This run uses the IHP SG13G2 PDK with a modified .lib file. The gates' delay, capacitance and power values were changed, so the results differ from those of the original IHP SG13G2. The other PDK files (.lef, .gds, wire RC) are unchanged.

**config.mk**
```make
export PLATFORM = ihp-sg13g2
export DESIGN_NAME = idec_stage_flat
export DESIGN_NICKNAME = d
export VERILOG_FILES = /design/src/rtl/idec_stage_if.sv /design/src/rtl/idec_stage.sv /design/src/flat_wrapper.sv
export SDC_FILE = /design/constraint.sdc
export NUM_CORES = 1
export LEC_CHECK = 0
export ABC_AREA = 1
export BUFFER_PORTS_ARGS = -buffer_cell sg13g2_buf_2
export CAP_MARGIN = 20
export CELL_PAD_IN_SITES_DETAIL_PLACEMENT = 2
export CELL_PAD_IN_SITES_GLOBAL_PLACEMENT = 2
export CORE_UTILIZATION = 38
export DETAILED_ROUTE_END_ITERATION = 16
export GPL_ROUTABILITY_DRIVEN = 0
export LIB_FILES = /design/modified/sg13g2_stdcell_typ_1p20V_25C.lib
export PLACE_DENSITY = 0.91
export SETUP_SLACK_MARGIN = 0.5
export SLEW_MARGIN = 5
export SYNTH_ARGS = -nofsm -noshare
export SYNTH_HDL_FRONTEND = slang
export SYNTH_SLANG_ARGS = --single-unit
```
**constraint.sdc**
```tcl
create_clock -name clock -period 3.78 [get_ports clock]
set_input_delay 0.378 -clock clock [delete_from_list [all_inputs] [get_ports clock]]
set_output_delay 0.378 -clock clock [all_outputs]
set_load 0.01 [all_outputs]
```
**src/rtl/idec_stage_if.sv**
```systemverilog
// rtl/idec_stage_if.sv - fetch-side and issue-side bundles of the decode stage
interface idec_stage_if #(
  parameter int ALU_OPC_WIDTH = 12
);
  logic                     in_valid;
  logic                     in_ready;
  logic [31:0]              pc;
  logic [31:0]              inst_word;
  logic                     out_valid;
  logic                     out_ready;
  logic [31:0]              out_pc;
  logic [31:0]              A;
  logic [31:0]              B;
  logic [31:0]              C;
  logic [4:0]               A_reg;
  logic [4:0]               B_reg;
  logic                     B_imm;
  logic [4:0]               shamt;
  logic [ALU_OPC_WIDTH-1:0] alu_op;
  logic                     alu_inst;
  logic                     mem_inst;
  logic                     mem_load;
  logic                     jmp_inst;
  logic                     br_inst;
  logic                     illegal;
  logic [4:0]               dest_reg;
  logic                     dest_reg_valid;

  modport master (
    output in_valid, pc, inst_word, out_ready,
    input  in_ready, out_valid, out_pc, A, B, C, A_reg, B_reg, B_imm, shamt, alu_op,
           alu_inst, mem_inst, mem_load, jmp_inst, br_inst, illegal, dest_reg, dest_reg_valid
  );

  modport slave (
    input  in_valid, pc, inst_word, out_ready,
    output in_ready, out_valid, out_pc, A, B, C, A_reg, B_reg, B_imm, shamt, alu_op,
           alu_inst, mem_inst, mem_load, jmp_inst, br_inst, illegal, dest_reg, dest_reg_valid
  );
endinterface

```
**src/rtl/idec_stage.sv**
```systemverilog
// rtl/idec_stage.sv - registered decode stage with per-register RAW scoreboard
module idec_stage #(
  parameter int ALU_OPC_WIDTH = 12,
  parameter int SB_CNT_WIDTH  = 2
) (
  input  logic        clock,
  input  logic        reset_n,
  idec_stage_if.slave bus,
  output logic [4:0]  rfile_rd_addr1,
  output logic [4:0]  rfile_rd_addr2,
  input  logic [31:0] rfile_rd_data1,
  input  logic [31:0] rfile_rd_data2,
  input  logic        wb_valid,
  input  logic [4:0]  wb_reg,
  input  logic        flush
);
  localparam logic [SB_CNT_WIDTH-1:0] SB_MAX = '1;

  logic [5:0]  opcode, funct;
  logic [4:0]  rs, rt, rd;
  logic [15:0] imm;
  logic [31:0] imm_sext;

  assign opcode   = bus.inst_word[31:26];
  assign rs       = bus.inst_word[25:21];
  assign rt       = bus.inst_word[20:16];
  assign rd       = bus.inst_word[15:11];
  assign funct    = bus.inst_word[5:0];
  assign imm      = bus.inst_word[15:0];
  assign imm_sext = {{16{imm[15]}}, imm};

  assign rfile_rd_addr1 = rs;
  assign rfile_rd_addr2 = rt;

  logic [31:0] d_b, d_c;
  logic [4:0]  d_a_reg, d_b_reg, d_dest, d_shamt;
  logic [5:0]  d_funct;
  logic        d_b_imm, d_alu, d_mem, d_load, d_jmp, d_br, d_ill, d_has_dest, d_dest_ok;

  always_comb begin
    d_a_reg    = rs;
    d_b_reg    = 5'd0;
    d_dest     = rt;
    d_has_dest = 1'b1;
    d_b_imm    = 1'b1;
    d_b        = {16'h0, imm};
    d_c        = 32'h0;
    d_shamt    = 5'd0;
    d_funct    = 6'd0;
    d_alu      = 1'b0;
    d_mem      = 1'b0;
    d_load     = 1'b0;
    d_jmp      = 1'b0;
    d_br       = 1'b0;
    d_ill      = 1'b0;
    case (opcode)
      6'h00: begin
        d_b_reg = rt;
        d_b_imm = 1'b0;
        d_b     = rfile_rd_data2;
        d_dest  = rd;
        d_shamt = bus.inst_word[10:6];
        d_funct = funct;
        case (funct)
          6'h08:   begin d_jmp = 1'b1; d_has_dest = 1'b0; end
          6'h09:   d_jmp = 1'b1;
          default: d_alu = 1'b1;
        endcase
      end
      6'h08, 6'h09, 6'h0a, 6'h0b: begin d_b = imm_sext; d_alu = 1'b1; end
      6'h0c, 6'h0d, 6'h0e:        d_alu = 1'b1;
      6'h0f: begin d_b = {imm, 16'h0}; d_a_reg = 5'd0; d_alu = 1'b1; end
      6'h04, 6'h05: begin
        d_br = 1'b1; d_b_reg = rt; d_b = rfile_rd_data2; d_b_imm = 1'b0; d_has_dest = 1'b0;
      end
      6'h02: begin d_jmp = 1'b1; d_has_dest = 1'b0; d_a_reg = 5'd0; end
      6'h03: begin d_jmp = 1'b1; d_dest = 5'd31; d_a_reg = 5'd0; end
      6'h23: begin d_mem = 1'b1; d_load = 1'b1; d_b = imm_sext; end
      6'h2b: begin
        d_mem = 1'b1; d_b = imm_sext; d_b_reg = rt; d_c = rfile_rd_data2; d_has_dest = 1'b0;
      end
      default: begin d_ill = 1'b1; d_has_dest = 1'b0; d_a_reg = 5'd0; d_b_reg = 5'd0; end
    endcase
  end

  assign d_dest_ok = d_has_dest && (d_dest != 5'd0);

  // Pending-write counters; the held (not yet issued) bundle is covered by the dest compare below.
  logic [SB_CNT_WIDTH-1:0] sb_cnt [32];
  logic a_busy, b_busy, dest_sat, hazard, accept, issue, sb_inc, sb_dec;

  assign a_busy   = (d_a_reg != 5'd0) && ((sb_cnt[d_a_reg] != '0) ||
                    (bus.out_valid && bus.dest_reg_valid && bus.dest_reg == d_a_reg));
  assign b_busy   = (d_b_reg != 5'd0) && ((sb_cnt[d_b_reg] != '0) ||
                    (bus.out_valid && bus.dest_reg_valid && bus.dest_reg == d_b_reg));
  assign dest_sat = d_dest_ok && (sb_cnt[d_dest] == SB_MAX);
  assign hazard   = a_busy || b_busy || dest_sat;

  assign bus.in_ready = reset_n && !flush && !hazard && (!bus.out_valid || bus.out_ready);
  assign accept       = bus.in_valid && bus.in_ready;
  assign issue        = bus.out_valid && bus.out_ready;
  assign sb_inc       = issue && bus.dest_reg_valid;
  assign sb_dec       = wb_valid && (wb_reg != 5'd0) && (sb_cnt[wb_reg] != '0);

  always_ff @(posedge clock or negedge reset_n) begin
    if (!reset_n) begin
      for (int i = 0; i < 32; i++) sb_cnt[i] <= '0;
    end else begin
      for (int i = 1; i < 32; i++) begin
        case ({sb_inc && (bus.dest_reg == 5'(i)), sb_dec && (wb_reg == 5'(i))})
          2'b10:   sb_cnt[i] <= sb_cnt[i] + 1'b1;
          2'b01:   sb_cnt[i] <= sb_cnt[i] - 1'b1;
          default: sb_cnt[i] <= sb_cnt[i];
        endcase
      end
    end
  end

  always_ff @(posedge clock or negedge reset_n) begin
    if (!reset_n) begin
      bus.out_valid      <= 1'b0;
      bus.out_pc         <= 32'h0;
      bus.A              <= 32'h0;
      bus.B              <= 32'h0;
      bus.C              <= 32'h0;
      bus.A_reg          <= 5'd0;
      bus.B_reg          <= 5'd0;
      bus.B_imm          <= 1'b0;
      bus.shamt          <= 5'd0;
      bus.alu_op         <= '0;
      bus.alu_inst       <= 1'b0;
      bus.mem_inst       <= 1'b0;
      bus.mem_load       <= 1'b0;
      bus.jmp_inst       <= 1'b0;
      bus.br_inst        <= 1'b0;
      bus.illegal        <= 1'b0;
      bus.dest_reg       <= 5'd0;
      bus.dest_reg_valid <= 1'b0;
    end else if (flush) begin
      bus.out_valid <= 1'b0;
    end else if (accept) begin
      bus.out_valid      <= 1'b1;
      bus.out_pc         <= bus.pc;
      bus.A              <= rfile_rd_data1;
      bus.B              <= d_b;
      bus.C              <= d_c;
      bus.A_reg          <= d_a_reg;
      bus.B_reg          <= d_b_reg;
      bus.B_imm          <= d_b_imm;
      bus.shamt          <= d_shamt;
      bus.alu_op         <= {opcode, d_funct};
      bus.alu_inst       <= d_alu;
      bus.mem_inst       <= d_mem;
      bus.mem_load       <= d_load;
      bus.jmp_inst       <= d_jmp;
      bus.br_inst        <= d_br;
      bus.illegal        <= d_ill;
      bus.dest_reg       <= d_dest;
      bus.dest_reg_valid <= d_dest_ok;
    end else if (issue) begin
      bus.out_valid <= 1'b0;
    end
  end

  // A writeback for a register with nothing outstanding means the core lost track of a write.
  wb_without_pending: assert property (@(posedge clock) disable iff (!reset_n)
    !(wb_valid && (wb_reg != 5'd0) && (sb_cnt[wb_reg] == '0)));
endmodule

```
**src/flat_wrapper.sv**
```systemverilog
// flat-port wrapper written by rule: the top's interface ports become plain ports
module idec_stage_flat 
#(
  parameter int ALU_OPC_WIDTH = 12,
  parameter int SB_CNT_WIDTH  = 2
)
  (clock, reset_n, rfile_rd_addr1, rfile_rd_addr2, rfile_rd_data1, rfile_rd_data2, wb_valid, wb_reg, flush, bus_in_valid, bus_pc, bus_inst_word, bus_out_ready, bus_in_ready, bus_out_valid, bus_out_pc, bus_A, bus_B, bus_C, bus_A_reg, bus_B_reg, bus_B_imm, bus_shamt, bus_alu_op, bus_alu_inst, bus_mem_inst, bus_mem_load, bus_jmp_inst, bus_br_inst, bus_illegal, bus_dest_reg, bus_dest_reg_valid);
  idec_stage_if #(.ALU_OPC_WIDTH(ALU_OPC_WIDTH)) bus_i ();
  input  logic clock;
  input  logic reset_n;
  output logic [4:0] rfile_rd_addr1;
  output logic [4:0] rfile_rd_addr2;
  input  logic [31:0] rfile_rd_data1;
  input  logic [31:0] rfile_rd_data2;
  input  logic wb_valid;
  input  logic [4:0] wb_reg;
  input  logic flush;
  input wire logic [$bits(bus_i.in_valid)-1:0] bus_in_valid;
  input wire logic [$bits(bus_i.pc)-1:0] bus_pc;
  input wire logic [$bits(bus_i.inst_word)-1:0] bus_inst_word;
  input wire logic [$bits(bus_i.out_ready)-1:0] bus_out_ready;
  output wire logic [$bits(bus_i.in_ready)-1:0] bus_in_ready;
  output wire logic [$bits(bus_i.out_valid)-1:0] bus_out_valid;
  output wire logic [$bits(bus_i.out_pc)-1:0] bus_out_pc;
  output wire logic [$bits(bus_i.A)-1:0] bus_A;
  output wire logic [$bits(bus_i.B)-1:0] bus_B;
  output wire logic [$bits(bus_i.C)-1:0] bus_C;
  output wire logic [$bits(bus_i.A_reg)-1:0] bus_A_reg;
  output wire logic [$bits(bus_i.B_reg)-1:0] bus_B_reg;
  output wire logic [$bits(bus_i.B_imm)-1:0] bus_B_imm;
  output wire logic [$bits(bus_i.shamt)-1:0] bus_shamt;
  output wire logic [$bits(bus_i.alu_op)-1:0] bus_alu_op;
  output wire logic [$bits(bus_i.alu_inst)-1:0] bus_alu_inst;
  output wire logic [$bits(bus_i.mem_inst)-1:0] bus_mem_inst;
  output wire logic [$bits(bus_i.mem_load)-1:0] bus_mem_load;
  output wire logic [$bits(bus_i.jmp_inst)-1:0] bus_jmp_inst;
  output wire logic [$bits(bus_i.br_inst)-1:0] bus_br_inst;
  output wire logic [$bits(bus_i.illegal)-1:0] bus_illegal;
  output wire logic [$bits(bus_i.dest_reg)-1:0] bus_dest_reg;
  output wire logic [$bits(bus_i.dest_reg_valid)-1:0] bus_dest_reg_valid;
  assign bus_i.in_valid = bus_in_valid;
  assign bus_i.pc = bus_pc;
  assign bus_i.inst_word = bus_inst_word;
  assign bus_i.out_ready = bus_out_ready;
  assign bus_in_ready = bus_i.in_ready;
  assign bus_out_valid = bus_i.out_valid;
  assign bus_out_pc = bus_i.out_pc;
  assign bus_A = bus_i.A;
  assign bus_B = bus_i.B;
  assign bus_C = bus_i.C;
  assign bus_A_reg = bus_i.A_reg;
  assign bus_B_reg = bus_i.B_reg;
  assign bus_B_imm = bus_i.B_imm;
  assign bus_shamt = bus_i.shamt;
  assign bus_alu_op = bus_i.alu_op;
  assign bus_alu_inst = bus_i.alu_inst;
  assign bus_mem_inst = bus_i.mem_inst;
  assign bus_mem_load = bus_i.mem_load;
  assign bus_jmp_inst = bus_i.jmp_inst;
  assign bus_br_inst = bus_i.br_inst;
  assign bus_illegal = bus_i.illegal;
  assign bus_dest_reg = bus_i.dest_reg;
  assign bus_dest_reg_valid = bus_i.dest_reg_valid;
  idec_stage #(.ALU_OPC_WIDTH(ALU_OPC_WIDTH), .SB_CNT_WIDTH(SB_CNT_WIDTH)) u_core (.clock(clock), .reset_n(reset_n), .bus(bus_i), .rfile_rd_addr1(rfile_rd_addr1), .rfile_rd_addr2(rfile_rd_addr2), .rfile_rd_data1(rfile_rd_data1), .rfile_rd_data2(rfile_rd_data2), .wb_valid(wb_valid), .wb_reg(wb_reg), .flush(flush));
endmodule
```
**ihp-sg13g2_excerpts/config.mk**
```make
# Some lines of ihp-sg13g2/config.mk
# A value set with ?= is a default, which the design's own settings replace.
export DONT_USE_CELLS += \
sg13g2_lgcp_1 \
sg13g2_sighold \
sg13g2_slgcp_1 \
sg13g2_dfrbp_2
export IO_PLACER_V ?= Metal2
export IO_PLACER_H ?= Metal3
export CORE_MARGIN ?= 17.5
export PLACE_DENSITY ?= 0.65
export MIN_ROUTING_LAYER    ?= Metal2
export MAX_ROUTING_LAYER    ?= Metal5
```
**ihp-sg13g2_excerpts/tech.lef**
```lef
# Some lines of ihp-sg13g2/lef/sg13g2_tech.lef
LAYER Metal2
  TYPE ROUTING ;
  DIRECTION VERTICAL ;
  PITCH 0.48 ;
  WIDTH 0.20 ;
END Metal2
LAYER Metal3
  TYPE ROUTING ;
  DIRECTION HORIZONTAL ;
  PITCH 0.42 ;
  WIDTH 0.20 ;
END Metal3
LAYER Metal4
  TYPE ROUTING ;
  DIRECTION VERTICAL ;
  PITCH 0.48 ;
  WIDTH 0.20 ;
END Metal4
LAYER Metal5
  TYPE ROUTING ;
  DIRECTION HORIZONTAL ;
  PITCH 0.42 ;
  WIDTH 0.20 ;
END Metal5
# Some lines of ihp-sg13g2/lef/sg13g2_stdcell.lef
SITE CoreSite
  CLASS CORE ;
  SIZE 0.48 BY 3.78 ;
END CoreSite
```
**ihp-sg13g2_excerpts/setRC.tcl**
```tcl
# Some lines of ihp-sg13g2/setRC.tcl
# kohm/um and pF/um, for estimates until the routed wires are extracted.
set_layer_rc -layer Metal2 -resistance 2.53519E-03 -capacitance 1.69121E-04
set_layer_rc -layer Metal3 -resistance 1.54329E-03 -capacitance 1.82832E-04
set_layer_rc -layer Metal4 -resistance 6.31424E-04 -capacitance 1.66454E-04
set_layer_rc -layer Metal5 -resistance 6.84051E-04 -capacitance 8.57431E-05
set_wire_rc -signal -resistance 2.07259E-03 -capacitance 1.73072E-04
set_wire_rc -clock -resistance 2.48603E-03 -capacitance 1.44812E-04
```
**ihp-sg13g2_excerpts/modified/cells.lib**
```liberty
/* Modified .lib (not the original IHP SG13G2 values) */
/* An excerpt, not the whole library; the values are the modified ones that the flow read. It holds,
   for a selection of cell families, the type with the most total area after synthesis of the first
   run. Some cells of the worst setup path after layout of the first run are included. Some of that
   path's arcs have their delay table, with only the index points near the path's slews and loads.
   Where several tables fit an arc's edges, the slowest sets its delay; tables that set no delay on
   this path are left out. Further tables are examples, with their first few index points only.
   Everything else is left out. */
/* /design/modified/sg13g2_stdcell_typ_1p20V_25C.lib (modified) */
library (sg13g2_stdcell_typ_1p20V_25C) {
  delay_model : table_lookup;
  capacitive_load_unit (1,pf);
  leakage_power_unit : "1pW";
  time_unit : "1ns";
  voltage_unit : "1V";
  input_threshold_pct_fall : 50;
  input_threshold_pct_rise : 50;
  nom_voltage : 1.2;
  output_threshold_pct_fall : 50;
  output_threshold_pct_rise : 50;
  slew_lower_threshold_pct_fall : 20;
  slew_lower_threshold_pct_rise : 20;
  slew_upper_threshold_pct_fall : 80;
  slew_upper_threshold_pct_rise : 80;
  power_lut_template (POWER_7x7ds1) {
    variable_1 : input_transition_time;
    variable_2 : total_output_net_capacitance;
  }
  lu_table_template (TIMING_DELAY_7x7ds1) {
    variable_1 : input_net_transition;
    variable_2 : total_output_net_capacitance;
  }
  power_lut_template (passive_POWER_7x1ds1) {
    variable_1 : input_transition_time;
  }
  cell (sg13g2_a21oi_1) {
    area : 9.072;
    cell_leakage_power : 53.8042;
    pin (Y) {
      direction : "output";
      function : "!((A1*A2)+B1)";
      timing () {
        related_pin : "A1";
        timing_sense : negative_unate;
        timing_type : combinational;
        cell_rise (TIMING_DELAY_7x7ds1) {
          index_1 ("0.0186, 0.0966");
          index_2 ("0.0234, 0.039, 0.0648");
          values ( \
            "0.139388, 0.209614, 0.325763", \
            "0.164706, 0.235263, 0.351603" \
          );
        }
      }
    }
    pin (A1) {
      direction : "input";
      capacitance : 0.00268239;
    }
    pin (A2) {
      direction : "input";
      capacitance : 0.00271405;
    }
    pin (B1) {
      direction : "input";
      capacitance : 0.00256168;
    }
  }
  cell (sg13g2_and2_1) {
    area : 9.072;
    cell_leakage_power : 52.2918;
    pin (X) {
      direction : "output";
      function : "(A*B)";
      timing () {
        related_pin : "A";
        timing_sense : positive_unate;
        timing_type : combinational;
        cell_rise (TIMING_DELAY_7x7ds1) {
          index_1 ("0.0186, 0.0966, 0.174");
          index_2 ("0.001, 0.0234");
          values ( \
            "0.0735902, 0.149941", \
            "0.109321, 0.186752", \
            "0.132768, 0.211116" \
          );
        }
      }
    }
    pin (A) {
      direction : "input";
      capacitance : 0.0019832;
    }
    pin (B) {
      direction : "input";
      capacitance : 0.00197817;
    }
  }
  cell (sg13g2_buf_1) {
    area : 7.2576;
    cell_leakage_power : 65.087;
    pin (X) {
      direction : "output";
      function : "A";
    }
    pin (A) {
      direction : "input";
      capacitance : 0.00196915;
    }
  }
  cell (sg13g2_buf_2) {
    area : 9.072;
    pin (X) {
      direction : "output";
      function : "A";
      timing () {
        related_pin : "A";
        timing_sense : positive_unate;
        timing_type : combinational;
        cell_fall (TIMING_DELAY_7x7ds1) {
          index_1 ("0.0186, 0.0966, 0.174");
          index_2 ("0.001, 0.0468, 0.078");
          values ( \
            "0.0561639, 0.112763, 0.14509", \
            "0.0895424, 0.147337, 0.179742", \
            "0.111487, 0.171034, 0.20358" \
          );
        }
      }
    }
    pin (A) {
      direction : "input";
      capacitance : 0.00227876;
    }
  }
  cell (sg13g2_dfrbpq_1) {
    area : 48.9888;
    cell_leakage_power : 331.835;
    pin (Q) {
      direction : "output";
      function : "IQ";
      timing () {
        related_pin : "CLK";
        timing_sense : non_unate;
        timing_type : rising_edge;
        cell_rise (TIMING_DELAY_7x7ds1) {
          index_1 ("0.0186, 0.0966, 0.174");
          index_2 ("0.001, 0.0234");
          values ( \
            "0.0937872, 0.132934", \
            "0.11633, 0.155821", \
            "0.131731, 0.17115" \
          );
        }
      }
    }
    pin (CLK) {
      direction : "input";
      capacitance : 0.00279738;
      internal_power () {
        rise_power (passive_POWER_7x1ds1) {
          index_1 ("0.0186, 0.0966, 0.174");
          values ( \
            "0.0203261, 0.0196153, 0.0196639" \
          );
        }
      }
    }
    pin (D) {
      direction : "input";
      capacitance : 0.00143382;
    }
    pin (RESET_B) {
      direction : "input";
      capacitance : 0.00513753;
    }
    ff (IQ,IQN) {
      clear : "RESET_B'";
      clocked_on : "CLK";
      next_state : "D";
    }
  }
  cell (sg13g2_inv_1) {
    area : 5.4432;
    cell_leakage_power : 26.4613;
    pin (Y) {
      direction : "output";
      function : "!(A)";
      timing () {
        related_pin : "A";
        timing_sense : negative_unate;
        timing_type : combinational;
        cell_rise (TIMING_DELAY_7x7ds1) {
          index_1 ("0.0186, 0.0966");
          index_2 ("0.001, 0.0234, 0.039");
          values ( \
            "0.0217986, 0.0899907, 0.135825", \
            "0.0422234, 0.135022, 0.182683" \
          );
        }
      }
    }
    pin (A) {
      direction : "input";
      capacitance : 0.00255203;
    }
  }
  cell (sg13g2_mux2_1) {
    area : 18.144;
    cell_leakage_power : 96.0722;
    pin (X) {
      direction : "output";
      function : "(!S*A0)+(S*A1)";
      timing () {
        related_pin : "A0";
        timing_sense : positive_unate;
        timing_type : combinational;
        cell_rise (TIMING_DELAY_7x7ds1) {
          index_1 ("0.0186, 0.0966");
          index_2 ("0.001, 0.0234, 0.039");
          values ( \
            "0.0443246, 0.0839456, 0.10885", \
            "0.0642493, 0.104057, 0.129016" \
          );
        }
      }
    }
    pin (A0) {
      direction : "input";
      capacitance : 0.00197419;
    }
    pin (A1) {
      direction : "input";
      capacitance : 0.00204807;
    }
    pin (S) {
      direction : "input";
      capacitance : 0.00358572;
    }
  }
  cell (sg13g2_nand2_1) {
    area : 7.2576;
    cell_leakage_power : 40.6228;
    pin (Y) {
      direction : "output";
      function : "!(A*B)";
      internal_power () {
        related_pin : "B";
        rise_power (POWER_7x7ds1) {
          index_1 ("0.0186, 0.0966");
          index_2 ("0.001, 0.0234, 0.039");
          values ( \
            "0.00237851, 0.00255841, 0.00252831", \
            "0.00219249, 0.00239242, 0.00239876" \
          );
        }
      }
    }
    pin (A) {
      direction : "input";
      capacitance : 0.00227988;
    }
    pin (B) {
      direction : "input";
      capacitance : 0.00235271;
    }
  }
  cell (sg13g2_nand2_2) {
    area : 10.8864;
    pin (Y) {
      direction : "output";
      function : "!(A*B)";
      timing () {
        related_pin : "A";
        timing_sense : negative_unate;
        timing_type : combinational;
        cell_fall (TIMING_DELAY_7x7ds1) {
          index_1 ("0.0186, 0.0966");
          index_2 ("0.001, 0.0468");
          values ( \
            "0.0266486, 0.123348", \
            "0.0467176, 0.16309" \
          );
        }
      }
    }
    pin (A) {
      direction : "input";
      capacitance : 0.00441738;
    }
    pin (B) {
      direction : "input";
      capacitance : 0.00451337;
    }
  }
  cell (sg13g2_nor2_1) {
    area : 7.2576;
    cell_leakage_power : 46.4372;
    pin (Y) {
      direction : "output";
      function : "!(A+B)";
      internal_power () {
        related_pin : "B";
        rise_power (POWER_7x7ds1) {
          index_1 ("0.0186, 0.0966, 0.174");
          index_2 ("0.001, 0.0234, 0.039");
          values ( \
            "0.00240467, 0.00285444, 0.00285714", \
            "0.00231487, 0.00258177, 0.00262", \
            "0.00248076, 0.00255796, 0.00257845" \
          );
        }
      }
    }
    pin (A) {
      direction : "input";
      capacitance : 0.0022197;
    }
    pin (B) {
      direction : "input";
      capacitance : 0.00213091;
    }
  }
  cell (sg13g2_nor2b_1) {
    area : 9.072;
    pin (Y) {
      direction : "output";
      function : "!(A+!B_N)";
      timing () {
        related_pin : "B_N";
        timing_sense : positive_unate;
        timing_type : combinational;
        cell_rise (TIMING_DELAY_7x7ds1) {
          index_1 ("0.0186, 0.0966, 0.174");
          index_2 ("0.001, 0.0234");
          values ( \
            "0.0553558, 0.156463", \
            "0.0811803, 0.182478", \
            "0.0977815, 0.199219" \
          );
        }
      }
    }
    pin (A) {
      direction : "input";
      capacitance : 0.00213414;
    }
    pin (B_N) {
      direction : "input";
      capacitance : 0.00165413;
    }
  }
  cell (sg13g2_o21ai_1) {
    area : 9.072;
    cell_leakage_power : 83.5824;
    pin (Y) {
      direction : "output";
      function : "!((A1+A2)*B1)";
      timing () {
        related_pin : "B1";
        timing_sense : negative_unate;
        timing_type : combinational;
        when : "(!A1 * A2)";
        cell_rise (TIMING_DELAY_7x7ds1) {
          index_1 ("0.0186, 0.0966");
          index_2 ("0.001, 0.0234");
          values ( \
            "0.0212312, 0.084129", \
            "0.0404935, 0.119277" \
          );
        }
      }
    }
    pin (A1) {
      direction : "input";
      capacitance : 0.00236009;
    }
    pin (A2) {
      direction : "input";
      capacitance : 0.00233842;
    }
    pin (B1) {
      direction : "input";
      capacitance : 0.00224674;
    }
  }
  cell (sg13g2_or2_1) {
    area : 9.072;
    cell_leakage_power : 51.7028;
    pin (X) {
      direction : "output";
      function : "(A+B)";
      timing () {
        related_pin : "A";
        timing_sense : positive_unate;
        timing_type : combinational;
        cell_rise (TIMING_DELAY_7x7ds1) {
          index_1 ("0.0186, 0.0966, 0.174");
          index_2 ("0.001, 0.0234, 0.039");
          values ( \
            "0.03382, 0.0734046, 0.0994644", \
            "0.0561182, 0.0960168, 0.122108", \
            "0.0704982, 0.110918, 0.136985" \
          );
        }
      }
    }
    pin (A) {
      direction : "input";
      capacitance : 0.00207375;
    }
    pin (B) {
      direction : "input";
      capacitance : 0.00192958;
    }
  }
  cell (sg13g2_xnor2_1) {
    area : 14.5152;
    cell_leakage_power : 111.017;
    pin (Y) {
      direction : "output";
      function : "!(A^B)";
      timing () {
        related_pin : "A";
        timing_sense : non_unate;
        timing_type : combinational;
        cell_rise (TIMING_DELAY_7x7ds1) {
          index_1 ("0.0186, 0.0966, 0.174");
          index_2 ("0.001, 0.0234");
          values ( \
            "0.0359014, 0.123034", \
            "0.0540789, 0.144265", \
            "0.0653712, 0.162602" \
          );
        }
      }
    }
    pin (A) {
      direction : "input";
      capacitance : 0.00421634;
    }
    pin (B) {
      direction : "input";
      capacitance : 0.00381623;
    }
  }
}
```
Results with the modified .lib:
# == The excerpt's cells in the synthesized netlist of the first run ==
# synth_cells_by_type
lib_cell,count,total_area_um2
dfrbpq_1,231,11316.4
nor2_1,496,3599.8
nand2_1,195,1415.2
xnor2_1,69,1001.5
inv_1,154,838.3
o21ai_1,66,598.8
buf_1,81,587.9
nor2b_1,59,535.2
a21oi_1,57,517.1
buf_2,28,254.0
nand2_2,5,54.4
and2_1,5,45.4
mux2_1,2,36.3
or2_1,4,36.3
other types (18),486,5890.7
total,1938,26727.3

# == Worst setup path after layout of the first run, arc by arc ==
# Loads are pin plus wire capacitance. Wire resistance can move a delay away from a plain table lookup.
# layout_path_start
kind,input to register
input_arrival_ns,0.3780
# layout_path_arcs
lib_cell,pins,edges,wire_delay_in_ns,in_slew_ns,fanout,load_cap_pF,cell_delay_ns
buf_2,A->X,fall->fall,0.0002,0.0004,4,0.0223,0.0744
inv_1,A->Y,fall->rise,0.0001,0.0417,1,0.0131,0.0684
nand2_2,A->Y,rise->fall,0.0002,0.0668,3,0.0131,0.0678
nor4_1,D->Y,fall->rise,0.0002,0.0543,1,0.0188,0.2285
nor2_1,B->Y,rise->fall,0.0006,0.2772,7,0.0292,0.1596
nor2_1,B->Y,fall->rise,0.0004,0.1135,3,0.0129,0.1079
buf_1,A->X,rise->rise,0.0001,0.1015,7,0.0361,0.1708
nand2_1,A->Y,rise->fall,0.0005,0.1403,6,0.0330,0.2176
nor2_1,B->Y,fall->rise,0.0001,0.1950,1,0.0033,0.0699
nor2_1,B->Y,rise->fall,0.0000,0.0578,1,0.0040,0.0317
o21ai_1,B1->Y,fall->rise,0.0000,0.0228,1,0.0046,0.0324
nand2_1,A->Y,rise->fall,0.0001,0.0675,1,0.0034,0.0536
nor2_1,B->Y,fall->rise,0.0000,0.0384,1,0.0046,0.0483
nor2b_1,B_N->Y,rise->rise,0.0000,0.0443,1,0.0034,0.0747
nor2b_1,A->Y,rise->fall,0.0000,0.0355,1,0.0054,0.0291
a21oi_1,A1->Y,fall->rise,0.0000,0.0243,8,0.0427,0.2275
buf_1,A->X,rise->rise,0.0011,0.2879,5,0.0306,0.1968
buf_1,A->X,rise->rise,0.0005,0.1211,7,0.0358,0.1751
buf_1,A->X,rise->rise,0.0005,0.1396,6,0.0269,0.1570
buf_1,A->X,rise->rise,0.0006,0.1069,6,0.0239,0.1411
buf_1,A->X,rise->rise,0.0002,0.0956,7,0.0275,0.1474
buf_1,A->X,rise->rise,0.0002,0.1089,8,0.0355,0.1713
nor4_1,C->Y,rise->fall,0.0005,0.1382,1,0.0086,0.0732
nor2_1,A->Y,fall->rise,0.0001,0.0533,1,0.0067,0.0666
# layout_capture
arrival_ns,3.1756
required_time_ns,3.9622
path_slack_ns,0.7866

Results with the modified .lib:
==> summary.txt, run 1 <==
Clock network
  – Clk buf depth: 3
  – TritonCTS buffer count: 38
  – Clock latency on the worst-skew pair: ~270 ps
  – CTS root buf: buf_8
  – Reg clk slew, reported paths: 20 ps
  – CTS tree: built
  – Clock sink count: around 230
  – Hold_buf cts: 0
  – Post-CTS Setup Bufs: 0
  – CTS H-tree lvls: 3
  – Post-cts resize count: 0

Timing
  – Unrepaired setup endpoints after global routing: false
  – Fmax: approximately 330 MHz
  – Minimum clock period: 2990 ps
  – Relative slew slack: 0.845
  – Final Max Slew Viols: 0
  – Fin. Hold Viols: 0
  – TNS Setup: 0 ps
  – WHS: 164 ps
  – Worst Skew: 16.0 ps
  – Crit share post-route: 0.792
  – Max-fanout violation count: 0
  – Worst Tran Pin Value: slightly below 400 ps
  – Final setup vio count: 0

Placement
  – PortBufs: 318
  – DPL Wire Length: just over 70 mm
  – DP Area: 28900 um^2

Routing
  – Metal3 Wirelength: roughly 40 mm
  – Routed wire length: 95.1 mm
  – DRC viols: 0
  – Drt wl/cell: a little over 40 um
  – Post-route ant nets: 0
  – Starting DRT DRC Count: 1290
  – First drt pass iteration count: 5
  – Metal4 WL post-DR: 5.25 mm
  – Via/cell ratio: 6.80
  – Via count: between 15k and 20k
  – WL Metal2: approximately 50 mm

Final layout
  – Largest register FFs: 62
  – Fraction of layout cells with a size suffix above 1: 0.216
  – Commonest non-fill, non-tap cell in the layout: nor2_1
  – Ant. Diodes: 0
  – Highest-count cells in the layout ignoring fill and taps: nor2_1 (496), buf_2 (319), dfrbpq_1 (231)
  – Area grow syn2layout: 14.4%
  – Post-layout util: 0.443
  – Final net count: between 2k and 2.5k
  – Post-route cell area: 30600 um^2

Min path
  – Hold_sp: u_core.sb_cnt[45]
  – Hold Crit Class: register to register

Die
  – Initial core utilization: 0.387
  – Chip Height: 300 um
  – I/O pins: 319
  – Die ar.: about 90000 um^2
  – Tapcell Cnt: 0
  – Row cnt: 69
  – Die width: 300 um
  – Core outline area: roughly 70000 um^2

Job
  – Max-cap violation count: 0

Global route
  – GRT Util Overall: 0.134
  – Vias in the first global route: 16.0k
  – First-pass GRT wire length: 137 mm
  – Remaining Overflow, GRT: 0
  – Initial antenna violation count: 0
  – Largest net degree at the start of global routing: 9

Synthesis
  – Ys flop type: dfrbpq_1
  – Sequential area share after synthesis: 0.423
  – Netlist Area Pre-Place: 26700 um^2
  – Yosys warnings: 1
  – Synth Instances: ~1.9k
  – Post-synthesis net count: between 2k and 2.5k
  – Synthesis-stage register bit count: 231
  – Cell variety after synth: 32
  – Post-Syn Area per Cell: ~14 um^2

Setup path
  – Worst R2R Start: u_core.sb_cnt[25]
  – Worst Setup SP: bus_inst_word[30]
  – Worst EP arrival: 3180 ps
  – Crit start category: input port
  – CP Data Required Time: 3960 ps
  – Worst Path Max Fanout: 8
  – Critical path endpoint category: register
  – Crit path kind: input port to register

Pwr
  – Power Density: 443 nW/um^2
  – P_leak: approximately 1800 nW
  – Total power: about 14 mW
  – Max IR drop VDD: about 8.2 mV

Status
  – Status: finished clean
-- final cells by class --
class | instances | area (um^2)
Clock buffer | 42 | 1680
Fill cell | 4673 | 38400
Inverter | 162 | 907
Multi-Input combinational cell | 1385 | 12400
Sequential cell | 231 | 11300
Timing Repair Buffer | 506 | 4250
-- cell usage after synthesis, types with 3 or more instances --
cell type | n | area [um^2]
a21o_1 | 5 | 63.5
xor2_1 | 7 | 102
dfrbpq_1 | 231 | 11300
nand2_1 | 195 | 1420
or2_1 | 4 | 36.3
o21ai_1 | 66 | 599
nor3_2 | 8 | 131
buf_8 | 19 | 448
nand4_1 | 4 | 43.5
nor2_1 | 496 | 3600
buf_1 | 81 | 588
buf_2 | 28 | 254
xnor2_1 | 69 | 1000
inv_2 | 5 | 36.3
nor4_1 | 172 | 1870
nand3_1 | 29 | 263
a21oi_1 | 57 | 517
and2_1 | 5 | 45.4
nand2b_1 | 7 | 63.5
nand2_2 | 5 | 54.4
nor3_1 | 55 | 499
nor2b_1 | 59 | 535
buf_4 | 21 | 305
buf_16 | 11 | 499
a22oi_1 | 17 | 184
inv_1 | 154 | 838
nor2_2 | 119 | 1300
inv_4 | 3 | 32.7
-- per-stage QoR --
step / cells / setup WS (ps)
floorplan: 1938 / 1820
global placement: 2284 / 1030
detailed placement: 2284 / 796
CTS: 2326 / 955
global route: 2326 / 732
finish: 2326 / 787
-- critical path, stage by stage --
cell	delay (ps)
buf_2	70
inv_1	70
nand2_2	70
nor4_1	230
nor2_1	160
nor2_1	110
buf_1	170
nand2_1	220
nor2_1	70
nor2_1	30
o21ai_1	30
nand2_1	50
nor2_1	50
nor2b_1	70
nor2b_1	30
a21oi_1	230
buf_1	200
buf_1	180
buf_1	160
buf_1	140
buf_1	150
buf_1	170
nor4_1	70
nor2_1	70
-- metal layers --
metal / GRT usage / part of all wire / up-vias
Metal2: 0.352 / 0.53 / 7981
Metal1: - / - / 7167
Metal4: 0.00629 / 0.055 / 10
Metal3: 0.194 / 0.42 / 649
Metal5: 0 / 0.00052 / -
-- final timing paths --
path	depth (start not counted)	slack, ps	end
min in group asynchronous	2	420	u_core.sb_cnt[56]
worst min register to register	1	160	u_core.sb_cnt[45]
max in group asynchronous	9	1800	u_core.bus.C[5]
worst max-delay path	24	790	u_core.bus.A[3]
worst min-delay path	1	160	u_core.sb_cnt[45]
worst max register to register	19	1470	u_core.bus.A[11]
-- logic make-up after synthesis --
group                  synth area share
flip-flops                        0.423
multiplexers                    0.00136
AO/OA/AOI/OAI                    0.0516
buffers and inverters             0.112
XOR/XNOR                         0.0413
AND/OR/NAND/NOR                   0.370
-- report_power, final --
group          switching (mW)  internal [mW]
combinational            1.30           1.07
clock                   0.800           2.24
sequential              0.334           7.81
total                    2.44           11.1
(Power assumes the default switching activity.)
==> run 2: changes to the inputs <==
--- a/config.mk
+++ b/config.mk
@@ -10,11 +10,11 @@
 export CAP_MARGIN = 20
 export CELL_PAD_IN_SITES_DETAIL_PLACEMENT = 2
 export CELL_PAD_IN_SITES_GLOBAL_PLACEMENT = 2
-export CORE_UTILIZATION = 38
+export CORE_UTILIZATION = 35
 export DETAILED_ROUTE_END_ITERATION = 16
 export GPL_ROUTABILITY_DRIVEN = 0
 export LIB_FILES = /design/modified/sg13g2_stdcell_typ_1p20V_25C.lib
-export PLACE_DENSITY = 0.91
+export PLACE_DENSITY = 0.85
 export SETUP_SLACK_MARGIN = 0.5
 export SLEW_MARGIN = 5
 export SYNTH_ARGS = -nofsm -noshare
==> constraint.sdc (replaced) <==
create_clock -name clock -period 3.13 [get_ports clock]
set_input_delay 0.313 -clock clock [delete_from_list [all_inputs] [get_ports clock]]
set_output_delay 0.313 -clock clock [all_outputs]
set_load 0.01 [all_outputs]
Results with the modified .lib:
==> run 2 against run 1 <==
Effect of this change: wire length is 12% lower; worst hold slack worse by 11 ps; critical path depth is 2 lower; total power is 19% higher; largest power group unchanged; highest routed layer unchanged.
==> summary.txt, run 2 (synthesized netlist as in run 1, its figures left out) <==
Status
  – Status: finished clean

Setup path
  – Critical path's most frequent cell: buf_2
  – Worst path top cell family by delay: buffers and inverters
  – Slowest cell on the critical path: o21ai_1
  – Critical path endpoint category: output pin
  – Critical path, cell by cell: buf_2 > inv_4 > nand2_2 > a21oi_2 > buf_2 > nor2_2 > buf_2 > nor2_2 > buf_2 > inv_2 > nor2_1 > nor2_1 > nor2_1 > nand2_1 > nand2_1 > nand2_1 > o21ai_1 > nand2_2 > buf_1 > buf_2 > nor2_1 > buf_2
  – CP Data Required Time: approximately 2800 ps
  – Slowest Stage Delay on Critical Path: roughly 160 ps
  – WP buf/inv: 9
  – Crit start category: input port
  – Worst EP arrival: 2170 ps
  – Worst Path Max Fanout: 8
  – Crit path kind: input port to output pin

Pwr
  – Switch share: 0.169
  – P_leak: slightly above 2000 nW
  – Max IR drop VDD: 11.9 mV
  – Sequential Power Share: 0.607
  – Cell internal pwr: 13.4 mW
  – Clk pwr share: 0.223
  – Power Density: between 500 and 600 nW/um^2
  – Sw power: 2.72 mW
  – Comb pwr share: 0.170

Die
  – Initial core utilization: 0.356
  – Die ar.: 96900 um^2
  – Tapcell Cnt: 0
  – I/O pins: 319
  – Die width: 311 um
  – Row cnt: 72
  – Core outline area: 75100 um^2
  – Chip Height: approximately 310 um

Routing
  – Starting DRT DRC Count: 854
  – Via/cell ratio: 6.26
  – Post-route ant nets: 0
  – Via count: 14.6k
  – Drt wl/cell: approximately 36 um
  – Routed wire length: 84.0 mm
  – First drt pass iteration count: 5
  – DRC viols: 0

Final layout
  – Ant. Diodes: 0
  – Largest register FFs: a little over 60
  – Commonest non-fill, non-tap cell in the layout: nor2_1
  – Area grow syn2layout: 14.6%
  – Post-layout util: 0.408
  – Highest-count cells in the layout ignoring fill and taps: nor2_1 (494), buf_2 (325), dfrbpq_1 (231)
  – Fraction of layout cells with a size suffix above 1: 0.219
  – Final net count: about 2.5k

Clock network
  – CTS tree: built
  – Clk buf depth: 3
  – CTS H-tree lvls: 3
  – Hold_buf cts: 0
  – CTS root buf: buf_8
  – Clock latency on the worst-skew pair: 280 ps
  – Clock sink count: 231
  – TritonCTS buffer count: 38
  – Reg clk slew, reported paths: ~20 ps

Timing
  – Fmax: 403 MHz
  – Relative slew slack: 0.855
  – Max-fanout violation count: 0
  – Fin. Hold Viols: 0
  – Worst Tran Pin Value: 364 ps
  – Minimum clock period: 2480 ps
  – TNS Setup: 0 ps
  – Final setup vio count: 0
  – Final Max Slew Viols: 0
  – Worst Skew: roughly 16 ps
  – Unrepaired setup endpoints after global routing: true
  – Crit share post-route: 0.794

Global route
  – First-pass GRT wire length: 123 mm
  – GRT Util Overall: 0.110
  – Vias in the first global route: 15.4k
  – Remaining Overflow, GRT: 0
  – Largest net degree at the start of global routing: 9
  – Initial antenna violation count: 0

Placement
  – DPL Wire Length: 69.7 mm
  – PortBufs: approximately 320

Job
  – Max-cap violation count: 0

Min path
  – Hold Crit Class: input port to register
-- run 2: cell count changes in the layout (fill, tap and decap cells not counted) --
cell / previous run / this run
nor2_1: 496 / 494
buf_2: 319 / 325
nor2_2: 119 / 121
buf_1: 187 / 189
nand2_2: 5 / 6
nand2_1: 195 / 194
-- run 2: metrics by stage --
stage | setup WS, ps | power, mW | hold slack [ps] | area [um^2] | std cells
finish | 646 | 16.1 | 153 | 30600 | 2334
global route | 479 | 16.6 | 112 | 30600 | 2334
CTS | 531 | 16.1 | 123 | 30600 | 2331
detailed placement | 323 | 12.6 | 160 | 28900 | 2289
global placement | 483 | 12.4 | 157 | 28900 | 2289
floorplan | 1300 | 11.2 | 151 | 26700 | 1938
-- run 2: worst paths after layout --
kind | startpoint | cells after the start | end | slack, ps
setup / recovery | bus_inst_word[28] | 22 | bus_in_ready | 650
hold / removal | flush | 2 | u_core.bus.out_valid | 150
setup reg to reg | u_core.sb_cnt[6] | 17 | u_core.bus.B[15] | 1190
hold reg to reg | u_core.sb_cnt[30] | 1 | u_core.sb_cnt[30] | 160
max in group asynchronous | reset_n | 7 | u_core.bus.C[3] | 1630
min in group asynchronous | reset_n | 1 | u_core.bus.dest_reg[2] | 230
-- run 2: final cells by class --
| type | count | area [um^2] |
|---|---|---|
| fill | 5242 | 44500 |
| multi-input combinational | 1385 | 12400 |
| sequential | 231 | 11300 |
| timing repair buffer | 514 | 4320 |
| clock buffer | 42 | 1680 |
| inverter | 162 | 907 |
-- run 2: power by group through the flow --
stage               logic [mW]  registers, mW  clock network, mW
floorplan                 1.38           9.80                  0
global placement          2.62           9.81                  0
detailed placement        2.72           9.84                  0
CTS                       2.74           9.80               3.61
global route              2.98           9.87               3.74
finish                    2.74           9.79               3.61
-- run 2: per-layer routing --
metal | track usage | part of all wire | routed length [um] | vias up
Metal3 | 0.170 | 0.44 | 36700 | 294
Metal1 | - | - | - | 7193
Metal4 | 0.00332 | 0.027 | 2260 | 6
Metal5 | 0 | 0.00017 | 14 | -
Metal2 | 0.279 | 0.54 | 45100 | 7111
-- run 2: timing repair --
| action | CTS | global route |
|---|---|---|
| endpoints found under the setup margin | 1 | 32 |
| endpoints found under the hold margin | 0 | 0 |
| resized for setup | 1 | 5 |
| setup buffers | 0 | 3 |
| pin swaps | 0 | 1 |
==> run 3: changes to the inputs <==
--- a/config.mk
+++ b/config.mk
@@ -5,16 +5,16 @@
 export SDC_FILE = /design/constraint.sdc
 export NUM_CORES = 1
 export LEC_CHECK = 0
-export ABC_AREA = 1
+export ABC_AREA = 0
 export BUFFER_PORTS_ARGS = -buffer_cell sg13g2_buf_2
 export CAP_MARGIN = 20
 export CELL_PAD_IN_SITES_DETAIL_PLACEMENT = 2
 export CELL_PAD_IN_SITES_GLOBAL_PLACEMENT = 2
-export CORE_UTILIZATION = 35
+export CORE_UTILIZATION = 33
 export DETAILED_ROUTE_END_ITERATION = 16
 export GPL_ROUTABILITY_DRIVEN = 0
 export LIB_FILES = /design/modified/sg13g2_stdcell_typ_1p20V_25C.lib
-export PLACE_DENSITY = 0.85
+export PLACE_DENSITY = 0.8
 export SETUP_SLACK_MARGIN = 0.5
 export SLEW_MARGIN = 5
 export SYNTH_ARGS = -nofsm -noshare
==> constraint.sdc (replaced) <==
create_clock -name clock -period 2.02 [get_ports clock]
set_input_delay 0.202 -clock clock [delete_from_list [all_inputs] [get_ports clock]]
set_output_delay 0.202 -clock clock [all_outputs]
set_load 0.01 [all_outputs]
Results with the modified .lib:
==> run 3 against run 2 <==
Effect of this change: utilization rose by 1.8 points; flip-flop and latch count did not move; synthesized cell count is 32% lower; first-iteration DRC count decreased by 28%; clock-buffer cell count is the same; design area down 1.4%; total power up 45%; worst setup slack lost 360 ps; sequential power grew 46%; critical path depth shrank 5; die area fell by 5.2%; largest power group unchanged.
==> summary.txt, run 3 <==
Global route
  – Remaining Overflow, GRT: 0
  – GRT Util Overall: 0.0970
  – First-pass GRT wire length: 102 mm
  – Vias in the first global route: 12.0k
  – Largest net degree at the start of global routing: 9
  – Initial antenna violation count: 0

Pwr
  – P_leak: 1920 nW
  – Total power: 23.4 mW
  – Cell internal pwr: 20.0 mW
  – Comb pwr share: 0.148
  – Sw power: roughly 3.4 mW
  – Power Density: 774 nW/um^2
  – Sequential Power Share: 0.611
  – Clk pwr share: 0.241
  – Switch share: 0.143
  – Max IR drop VDD: 17.2 mV

Synthesis
  – Synth area leader: dfrbpq_1
  – Top cells by area, synth: dfrbpq_1 (48%), mux2_1 (12%), xnor2_1 (5.8%)
  – Cell variety after synth: 36
  – Commonest cells post-synth: dfrbpq_1 (231), mux2_1 (162), nand2_1 (130)
  – Cell with the most instances after synthesis: dfrbpq_1
  – Sequential area share after synthesis: 0.477
  – Synth top area share: 0.477
  – Post-Syn Area per Cell: 18.1 um^2
  – Ys flop type: dfrbpq_1
  – Synth Instances: 1314
  – Yosys warnings: 1
  – Netlist Area Pre-Place: 23700 um^2
  – Post-synthesis net count: approximately 1.5k
  – Synthesis-stage register bit count: 231

Final layout
  – Fill count: around 4.5k
  – Storage element area: 11300 um^2
  – Post-route cell area: 30200 um^2
  – Ant. Diodes: 0
  – Final net count: 1923
  – Multi-input gate area: approximately 11000 um^2
  – Highest-count cells in the layout ignoring fill and taps: buf_2 (343), dfrbpq_1 (223), mux2_1 (162)
  – Fraction of layout cells with a size suffix above 1: 0.284
  – Area grow syn2layout: 27.4%
  – Largest register FFs: 62
  – Commonest non-fill, non-tap cell in the layout: buf_2

Clock network
  – CTS root buf: buf_8
  – TritonCTS buffer count: 38
  – Clock latency on the worst-skew pair: 270 ps
  – CTS H-tree lvls: 3
  – CTS tree: built
  – Reg clk slew, reported paths: 30 ps
  – Clock sink count: 231
  – Hold_buf cts: 0
  – Clk buf depth: 3

Setup path
  – Worst EP arrival: 1920 ps
  – CP Data Required Time: roughly 2200 ps
  – Crit path kind: input port to register
  – Slowest Stage Delay on Critical Path: 170 ps
  – Worst path top cell family by delay: buffers and inverters
  – Slowest cell on the critical path: or4_1
  – Worst R2R Start: u_core.sb_cnt[5]
  – Worst Setup SP: bus_inst_word[29]
  – Critical path, cell by cell: buf_16 > or4_1 > o21ai_1 > o21ai_1 > buf_2 > buf_8 > mux2_1 > a221oi_1 > or4_1 > nand3_1 > buf_2 > a21oi_2 > buf_2 > buf_8 > buf_16 > buf_1 > mux2_1
  – Critical path's most frequent cell: buf_2
  – Worst Path Max Fanout: 7
  – Critical path endpoint category: register
  – WP buf/inv: 8
  – Crit start category: input port

Timing
  – Final setup vio count: 0
  – TNS Setup: 0 ps
  – Fin. Hold Viols: 0
  – Crit share post-route: 0.858
  – Fmax: 577 MHz
  – Final Max Slew Viols: 0
  – Relative slew slack: 0.837
  – Worst Tran Pin Value: 410 ps
  – Fin worst setup slack: 287 ps
  – Max-fanout violation count: 0
  – Minimum clock period: between 1500 and 2000 ps
  – Unrepaired setup endpoints after global routing: true
  – Worst Skew: between 15 and 20 ps
  – WHS: 58.5 ps

Placement
  – PortBufs: approximately 320
  – DPL Wire Length: 56.2 mm
  – Pre-CTS WS: -55.8 ps
  – DP Area: 26200 um^2

Routing
  – Drt wl/cell: between 40 and 50 um
  – First drt pass iteration count: 5
  – DRC viols: 0
  – Via/cell ratio: 6.52
  – Routed wire length: 77.7 mm
  – Starting DRT DRC Count: 617
  – Post-route ant nets: 0
  – Via count: 11.6k

Die
  – I/O pins: 319
  – Chip Height: 303 um
  – Initial core utilization: 0.335
  – Die ar.: 91900 um^2
  – Row cnt: 70
  – Die width: between 300 and 400 um
  – Tapcell Cnt: 0
  – Core outline area: 70900 um^2

Min path
  – Hold_sp: bus_pc[6]
  – Hold Crit Class: input port to register

Job
  – Max-cap violation count: 0

Status
  – Status: finished clean
-- run 3: cell types whose count changed after synthesis, sizes merged, moves of 34 or more --
cell	change
and2	+34
buf	-43
inv	-100
mux2	+160
nand2	-68
nor2	-488
nor3	-39
nor4	-156
-- run 3: layout make-up --
class	instances	area share
Sequential cell	231	0.375
Multi-Input combinational cell	904	0.354
Timing Repair Buffer	547	0.204
Clock buffer	42	0.0555
Inverter	62	0.0113
-- run 3: cell families (layout without fill, tap and decap cells) --
| logic type | Yosys count | in the layout | share of synthesized area |
|---|---|---|---|
| AOI/OAI and AO/OA | 136 | 136 | 0.0588 |
| xor gates and xnor gates | 101 | 101 | 0.0618 |
| DFF | 231 | 231 | 0.477 |
| buffers and inverters | 179 | 651 | 0.0787 |
| and+or+nand+nor | 489 | 489 | 0.174 |
| muxes | 178 | 178 | 0.150 |
-- run 3: worst register-to-register path: cells and delay by family, from the launching register on --
kind	cells	stage delay, ps
simple gates	5	820
flops	1	110
buf+inv	2	180
compound gates	4	410
-- run 3: path summary, 6_finish.rpt --
path                       depth (start not counted)  slack [ps]                    end
hold reg to reg                                    1         170      u_core.sb_cnt[59]
max in group asynchronous                          6         670       u_core.bus.C[26]
min in group asynchronous                          2         270      u_core.sb_cnt[52]
hold / removal                                     2          60   u_core.bus.out_pc[6]
setup / recovery                                  17         290  u_core.bus.out_pc[20]
setup reg to reg                                  11         400        u_core.bus.C[2]
-- run 3: power by group through the flow --
stage | Clock [mW] | Combinational [mW] | Sequential, mW
global route | 5.83 | 3.65 | 14.4
CTS | 5.61 | 3.19 | 14.3
global placement | 0 | 3.00 | 14.3
finish | 5.64 | 3.45 | 14.3
detailed placement | 0 | 3.08 | 14.3
floorplan | 0 | 1.85 | 14.2
-- run 3: repair_timing --
item / in CTS / in global routing
pin swaps: 27 / 48
endpoints found under the hold margin: 0 / 0
setup endpoints to repair: 169 / 171
resized for setup: 75 / 165
setup buffers: 30 / 45
-- run 3: metrics by stage --
step | utilization | instances
after floorplan | - | 1314
after global placement | 0.370 | 1669
after detailed placement | 0.370 | 1669
after CTS | 0.402 | 1741
after global routing | 0.426 | 1786
final | 0.426 | 1786
-- run 3: per-layer routing --
metal	vias up	routed length (um)	GRT usage
Metal1	5559	-	-
Metal2	5844	40900	0.231
Metal3	244	34800	0.164
Metal4	0	1950	0
Metal5	-	0	0
